<file path="src/rtl/nibble_serial_add_seq.sv">
// nibble_serial_add_seq: drives an external 4-bit rca one nibble per clock to add WIDTH-bit operands
module nibble_serial_add_seq #(
    parameter int WIDTH = 16
) (
    input  logic             clk,
    input  logic             reset,
    input  logic             start,
    input  logic [WIDTH-1:0] a,
    input  logic [WIDTH-1:0] b,
    input  logic             cin_in,
    output logic             busy,
    output logic             done,
    output logic [WIDTH-1:0] sum,
    output logic             cout_out,
    output logic [3:0]       add_i0,
    output logic [3:0]       add_i1,
    output logic             add_cin,
    input  logic [3:0]       add_o,
    input  logic             add_cout
);
    localparam int NIB = WIDTH / 4;
    localparam int KW  = NIB > 1 ? $clog2(NIB) : 1;
    typedef enum logic [1:0] {IDLE, RUN, DONE} state_t;
    state_t         state;
    logic [KW-1:0]  k;
    logic [WIDTH-1:0] a_r, b_r;
    logic           c_r;
    logic           last;
    assign last    = k == KW'(NIB - 1);
    assign busy    = state == RUN;
    assign done    = state == DONE;
    assign add_i0  = busy ? a_r[4*k +: 4] : 4'd0;
    assign add_i1  = busy ? b_r[4*k +: 4] : 4'd0;
    assign add_cin = busy ? c_r : 1'b0;
    // capture operands on start, then fold one rca result per cycle into sum
    always_ff @(posedge clk) begin
        if (reset) begin
            state    <= IDLE;
            k        <= '0;
            a_r      <= '0;
            b_r      <= '0;
            c_r      <= 1'b0;
            sum      <= '0;
            cout_out <= 1'b0;
        end else begin
            case (state)
                IDLE: if (start) begin
                    a_r      <= a;
                    b_r      <= b;
                    c_r      <= cin_in;
                    sum      <= '0;
                    cout_out <= 1'b0;
                    k        <= '0;
                    state    <= RUN;
                end
                RUN: begin
                    sum[4*k +: 4] <= add_o;
                    c_r           <= add_cout;
                    if (last) begin
                        cout_out <= add_cout;
                        state    <= DONE;
                    end else begin
                        k <= k + 1'b1;
                    end
                end
                DONE:    state <= IDLE;
                default: state <= IDLE;
            endcase
        end
    end
endmodule

</file>
<file path="config.mk">
export PLATFORM = ihp-sg13g2
export DESIGN_NAME = nibble_serial_add_seq
export DESIGN_NICKNAME = d
export VERILOG_FILES = /design/src/rtl/nibble_serial_add_seq.sv
export SDC_FILE = /design/constraint.sdc
export NUM_CORES = 1
export LEC_CHECK = 0
export BUFFER_PORTS_ARGS = -buffer_cell sg13g2_buf_2
export CAP_MARGIN = 40
export CORE_ASPECT_RATIO = 0.5
export CORE_MARGIN = 18
export CORE_UTILIZATION = 55
export CTS_BUF_LIST = sg13g2_buf_4 sg13g2_buf_8 sg13g2_buf_16
export CTS_CLUSTER_DIAMETER = 30
export DETAILED_ROUTE_END_ITERATION = 6
export MAX_ROUTING_LAYER = Metal4
export PLACE_DENSITY = 0.82
export RECOVER_POWER = 50
export SYNTH_ARGS = -nofsm -noshare
export SYNTH_HDL_FRONTEND = slang
export SYNTH_SLANG_ARGS = --single-unit
</file>
<file path="constraint.sdc">
create_clock -name clk -period 1.08 [get_ports clk]
set_input_delay 0.108 -clock clk [delete_from_list [all_inputs] [get_ports clk]]
set_output_delay 0.108 -clock clk [all_outputs]
set_load 0.02 [all_outputs]
</file>
Word level (Yosys, flattened, before mapping) --
Index checks and enable logic that the tools add are counted.
Word-level totals: bits in registers 54, bits in latches 0, logic and storage cells 43, bits of input ports 41, bits in read-only memories 0, memories kept 0, memory bits (writable) 0
Operators by class: mux-type cells 17, div/mod/pow operators 0, add/sub/neg operators 2, equal/unequal tests 6, bitwise logic cells 0, $mul 0, reduce and logical (&&, ||, !) cells 7, magnitude comparators 0, shift operators 4
Operators with widths (number):
- negator 4 -> 34 bit | 1
- variable shift 4 x 34 -> 16 bit (first input constant) | 1
- indexed part select 4 x 34 -> 16 bit | 1
- one-hot mux 16 bit (2 select lines) | 1
- indexed part select 16 x 5 -> 4 bit | 2
- bitwise mux 16 bit | 1
- two-way mux 16 bit | 1
- two-way mux 2 bit | 4
- two-way mux 4 bit | 2
- one-hot mux 2 bit (2 select lines) | 2
- AND reduction 2 bit | 3
- AND reduction 3 bit | 2
- equality test 2 bit (second input constant) | 2
- two-way mux 1 bit | 4
- != test 2 bit (second input constant) | 2
- one-hot mux 1 bit (2 select lines) | 2
- adder 2 x 1 -> 2 bit (second input constant) | 1
- equality test 2 x 1 -> 1 bit (second input constant) | 1
- logical NOT 2 bit | 1
- != test 2 x 1 -> 1 bit (second input constant) | 1
- nonzero test 2 bit | 1

Logic depth before layout (Yosys ltp) --
Gate-level depths: netlist (run 1).
word-level depth 4, gate-level depth with buffers 6, mapped depth without buffers 3

Worst setup path after synthesis (run 1) --
No wires, ideal clock.
path type register to output, start point reg k[0], end point out add_i0[0], stages on the path, launching flop included 5, path buffers 2, slack 0.229 ns, data required time 0.972 ns, arrival 0.743 ns, cells stage by stage dfrbpq_1 buf_8 buf_4 mux4_1 and2_1
Between the ends: word-level cells in the longest chain between the ends 2
Ends and longest elaborated chain:
- start: declaration | RTL line 25 | logic [KW-1:0] k;
- start signal: assignment | RTL line 63 | k <= k + 1'b1;
- indexed part select 16 x 5 -> 4 bit | RTL line 32 | assign add_i0 = busy ? a_r[4*k +: 4] : 4'd0;
- two-way mux 4 bit | RTL line 32
- end: declaration | RTL line 15 | output logic [3:0] add_i0,
Every way passes these cells.

Final worst setup path (run 1) --
start point reg k[0], end point out add_i0[2]
The elaborated chain is that of the path after synthesis.

==> impl_metrics.ini, run 1 <==
[setup_path]
cpMostUsedCell = buf_8
path_delay_family = flip-flops
path_max_fanout = 4
startpoint = k[0]
arrival_ns = 0.98
reg2reg_depth = 6
end_kind = output port
cp_slowest_stage_delay_ns = 0.23
path_depth = 4
reg2reg_from = state[0]
cp.required_ns = 0.97
cp_slowest_cell = dfrbpq_2
crit_chain = buf_8 -> mux4_1 -> and2_1 -> buf_8
critPathLaunchType = flop
path_class = flop to output port
worst-path-buf-inv = 2

[clock_network]
clk_pin_slew_ns = 0.05
insertion_delay_ns = 0.24
cts_buffer_depth = 2
clock_sinks = 54
ctsHtreeMaxLevel = 3
root_buffer = buf_4
cts_tree = built
cts_buffers = 9

[route]
ant_nets = 0
routedWlPerCell_um = 23.7
drc = 0
drt_iter0_markers = 174
viasPerCell = 5.82
num_vias = 2689
drt_first_pass_iters = 4
routed_wl_mm = 11.0

[die]
tapcell.inserted = 0
ios = 69
coreArea_sq_um = 9410
fp.dieH_um = 105
die_area_sq_um = 18400
initial_core_util_pct = 56.2
dieWidth_um = 175
row_count = 18

[timing]
hold_violations = 0
skew_ns = 0.00539
worstMarginPinSlew_ns = 0.300
fin_tns_setup_ns = -0.00349
period_share_pct = 100
rsz0062_at_grt = yes
fanout_violations = 0
setup_viol = 1
fmax_mhz = 923
drv_slew = 0
slew_headroom_pct = 88.0
layout_setup_ws_ns = -0.00349
min_period_ns = 1.08

[placed_design]
globalplace.congestion = 0.637
hpwl_mm = 8.66
port_buffers = 68

[final_layout]
final_common_cell = buf_1
seqCellArea_sq_um = 2650
diodes = 0
layout_common_cells = buf_1 (59), tiehi (54), buf_2 (54)
nNetsFinal = 503
multiInputGateArea_sq_um = 2240
drive_gt1_share_pct = 19.3
area_growth_pct = 27.3
num-fill-cells = 436

[power]
irDropWorstVdd_v = 0.00568
power_mw = 4.12
power_density_nw_per_um2 = 611
total_leakage_power_nw = 211

[synthesis]
synth_area_sq_um = 5290
yosysSeqAreaShare_pct = 50.0
yosys_warnings = 1
syn_area_per_cell_sq_um = 17.5
ys_ff_latch = 54
synthCells = 303
yosysUniqueCellTypes = 24

[grt]
grt_usage_pct = 11.6
grt_overflow = 0
antenna_found_initial = 0
grt_max_degree = 9
grt_pass1_vias = 2866
grt_pass1_wl_mm = 17.4

[outcome]
violations = setup timing
status = finished, violations left

[worst_hold_path]
hp-class = input pin to flop
hp-start = a[8]
hold_depth = 3

[run]
cap_violations = 0
through the flow:
| step | setup WS (ns) | hold slack, ns | std cells | util, % | cell area [sq um] |
|---|---|---|---|---|---|
| after floorplan | 0.229 | 0.216 | 356 | - | 5680 |
| after global placement | 0.105 | 0.289 | 446 | 68.0 | 6400 |
| after detailed placement | 0.0539 | 0.295 | 446 | 68.0 | 6400 |
| after CTS | -0.0168 | 0.0336 | 460 | 70.3 | 6610 |
| after global routing | -0.0681 | 0.0225 | 462 | 71.6 | 6740 |
| final | -0.00349 | 0.0425 | 462 | 71.6 | 6740 |
per-layer routing:
metal | part of all wire (%) | wire [um] | global-route usage (%) | vias to the layer above
Metal1 | - | - | - | 1403
Metal2 | 55 | 6070 | 22.4 | 1222
Metal3 | 42 | 4620 | 12.2 | 64
Metal4 | 2.6 | 280 | 0.0519 | 0
Metal5 | 0 | 0 | - | -
logic make-up (layout without fill, tap and decap cells):
family / Yosys count / in the layout / share of synthesized area (%)
DFF: 54 / 54 / 50.0
and+or+nand+nor: 111 / 111 / 19.2
AOI/OAI and AO/OA: 89 / 89 / 17.2
buffers and inverters: 40 / 146 / 7.68
muxes: 8 / 8 / 5.76
other: 1 / 54 / 0.137
worst paths after layout:
path	to	slack (ns)
max reg2reg	b_r[5]	0.04
max	add_i0[2]	-0.003
min	a_r[8]	0.04
min reg2reg	a_r[15]	0.32
cells in the mapped netlist (all sizes together):
master / instances / share of area, %
dfrbpq: 54 / 50
and2: 10 / 1.7
a22oi: 2 / 0.41
buf: 35 / 7.1
nand3: 48 / 8.2
nor4: 2 / 0.41
tiehi: 1 / 0.14
mux4: 8 / 5.8
nand2: 2 / 0.27
nor2b: 9 / 1.7
a221oi: 18 / 4.9
or2: 1 / 0.17
nor2: 3 / 0.41
nand4: 1 / 0.21
a21o: 1 / 0.24
inv: 5 / 0.55
a21oi: 33 / 5.7
nand2b: 35 / 6.0
o21ai: 35 / 6.0
cell type report:
cell class              instances  area share, %
flip-flops and latches         54           39.4
multi-input cells             208           33.3
repair buffers                130           19.0
tie cells                      54           5.82
clock buffers                   9           1.94
inverters                       5          0.404
clock inverters                 2          0.162
worst register-to-register path, stage by stage, from the launching register on:
cell	delay, ns
dfrbpq_2	0.20
buf_1	0.07
inv_1	0.08
buf_1	0.19
buf_1	0.18
nand3_1	0.10
a21oi_1	0.09
registers in the layout (all words and copies together) (netlist names):
name / count
b_r: 16
c_r: 1
a_r: 16
state: 2
cout_out: 1
k: 2
sum: 16
where the power goes:
| part | internal, mW | switching (mW) |
|---|---|---|
| sequential | 2.81 | 0.0352 |
| combinational | 0.250 | 0.272 |
| clock | 0.313 | 0.440 |
what timing repair did:
item,CTS,global route
hold buffers,0,0
pin swaps,0,6
setup endpoints to repair,10,47
setup buffers,3,3
gates resized for setup,11,22
Power figures use the tool's default switching activity.
==> inputs of run 2 (changes only) <==
--- a/config.mk
+++ b/config.mk
@@ -7,7 +7,6 @@
 export LEC_CHECK = 0
 export BUFFER_PORTS_ARGS = -buffer_cell sg13g2_buf_2
 export CAP_MARGIN = 40
-export CORE_ASPECT_RATIO = 0.5
 export CORE_MARGIN = 18
 export CORE_UTILIZATION = 55
 export CTS_BUF_LIST = sg13g2_buf_4 sg13g2_buf_8 sg13g2_buf_16
@@ -16,6 +15,7 @@
 export MAX_ROUTING_LAYER = Metal4
 export PLACE_DENSITY = 0.82
 export RECOVER_POWER = 50
+export SLEW_MARGIN = 5
 export SYNTH_ARGS = -nofsm -noshare
 export SYNTH_HDL_FRONTEND = slang
 export SYNTH_SLANG_ARGS = --single-unit
==> run 2 against run 1 <==
Against the previous run:
- clock power shrank 0.9%
- design area grew 0.46%
- combinational power grew 4%
- register-to-register slack is essentially flat
- utilization grew 1.9 points
- via count shrank 1.2%
- the flow now finishes without violations
- sequential power is essentially flat
- highest routed layer unchanged
- critical path depth is the same
- clock skew is essentially flat
- cell count shrank 0.87%
- worst setup slack gained 0.020 ns
- routed wire length grew 2.3%
==> impl_metrics.ini, run 2 (synthesis gave the netlist of run 1 again) <==
[final_layout]
instances_no_fill = 458
drive_gt1_share_pct = 21.8
reg_top3 = a_r: 16 flops, b_r: 16 flops, sum: 16 flops
diodes = 0
fin_area_sq_um = 6770
nNetsFinal = 499
layout_common_cells = buf_2 (61), tiehi (54), dfrbpq_1 (50)
final_common_cell = buf_2
area_growth_pct = 27.9

[placed_design]
globalplace.congestion = 0.610
placedInstanceArea_sq_um = 6360
port_buffers = 68
post-place-ws_ns = 0.0672
dp_cells = 442
hpwl_mm = 8.60

[run]
cap_violations = 0

[clock_network]
clock_sinks = 54
insertion_delay_ns = 0.24
hold_buffers = 0
root_buffer = buf_4
cts_tree = built
ctsHtreeMaxLevel = 3
clk_pin_slew_ns = 0.05
cts_buffer_depth = 2
cts_buffers = 9

[outcome]
status = complete, no violations

[timing]
fmax_mhz = 941
layout_setup_ws_ns = 0.0169
hold_violations = 0
period_share_pct = 98.4
drv_slew = 0
slew_headroom_pct = 88.2
rsz0062_at_grt = yes
setup_viol = 0
skew_ns = 0.00519
fanout_violations = 0
worstMarginPinSlew_ns = 0.296
min_period_ns = 1.06

[die]
fp.dieH_um = 134
row_count = 25
dieWidth_um = 134
ios = 69
die_area_sq_um = 18000
coreArea_sq_um = 9210
tapcell.inserted = 0
initial_core_util_pct = 57.5

[grt]
top_usage_layer = Metal2
use_metal3_pct = 12.0
use_metal2_pct = 23.1
grt_pass1_vias = 2651
grt_overflow = 0
grt_usage_pct = 11.7
grt_pass1_wl_mm = 17.0
grt_max_degree = 9
metal4_usage_pct = 0.0527
antenna_found_initial = 0

[power]
power_density_nw_per_um2 = 610
total_leakage_power_nw = 196
irDropWorstVdd_v = 0.00504

[route]
drt_iter0_markers = 166
routedWlPerCell_um = 24.5
drc = 0
routed_wl_mm = 11.2
drt_first_pass_iters = 4
ant_nets = 0
num_vias = 2658
viasPerCell = 5.80

[setup_path]
arrival_ns = 0.96
path_max_fanout = 6
path_class = flop to output port
end_kind = output port
cp.required_ns = 0.97
critPathLaunchType = flop

[worst_hold_path]
hp-class = input pin to flop
## run 2: metal layers
metal,up-vias,routed length [um]
Metal1,1400,-
Metal2,1176,6400
Metal3,82,4500
Metal4,0,325
Metal5,-,0
## run 2: area by class of cell
class                      instances  area [sq um]
clock inverter                     2          10.9
sequential                        54          2650
multi-input combinational        208          2250
inverter                           5          29.0
clock buffer                       9           131
timing repair buffer             126          1310
fill                             421          2440
tie                               54           392
## run 2: what timing repair did
action                     4_1_cts  5_1_grt
gates resized for setup         16       21
cloned                           0        0
pin swaps                        1        4
setup buffers                    3        2
setup endpoints to repair        9       23
## run 2: stage by stage
stage | setup TNS, ns | utilization (%) | power [mW] | hold WS [ns]
global route | -0.301 | 73.5 | 4.25 | 0.0244
finish | 0 | 73.5 | 4.13 | 0.0444
global placement | 0 | 69.1 | 3.33 | 0.289
CTS | 0 | 72.0 | 4.10 | 0.0393
floorplan | 0 | - | 3.20 | 0.216
detailed placement | 0 | 69.1 | 3.35 | 0.294
## run 2: worst max-delay path, cell delays in order, from the launching register on
cell and delay (ns):
dfrbpq_2 0.22, buf_8 0.10, mux4_1 0.23, and2_1 0.09, buf_8 0.08
## run 2: power breakdown
| part | total, mW | switching (mW) | internal, mW |
|---|---|---|---|
| sequential | 2.84 | 0.0352 | 2.81 |
| clock | 0.746 | 0.433 | 0.313 |
| combinational | 0.542 | 0.278 | 0.264 |
| total | 4.13 | 0.746 | 3.38 |
## run 2: final timing paths
path,depth (start not counted),start,slack (ns),end
worst max register to register,6,state[0],0.05,sum[1]
worst min register to register,2,a_r[2],0.32,a_r[2]
worst max-delay path,4,k[0],0.02,add_i0[3]
worst min-delay path,3,a[11],0.04,a_r[11]
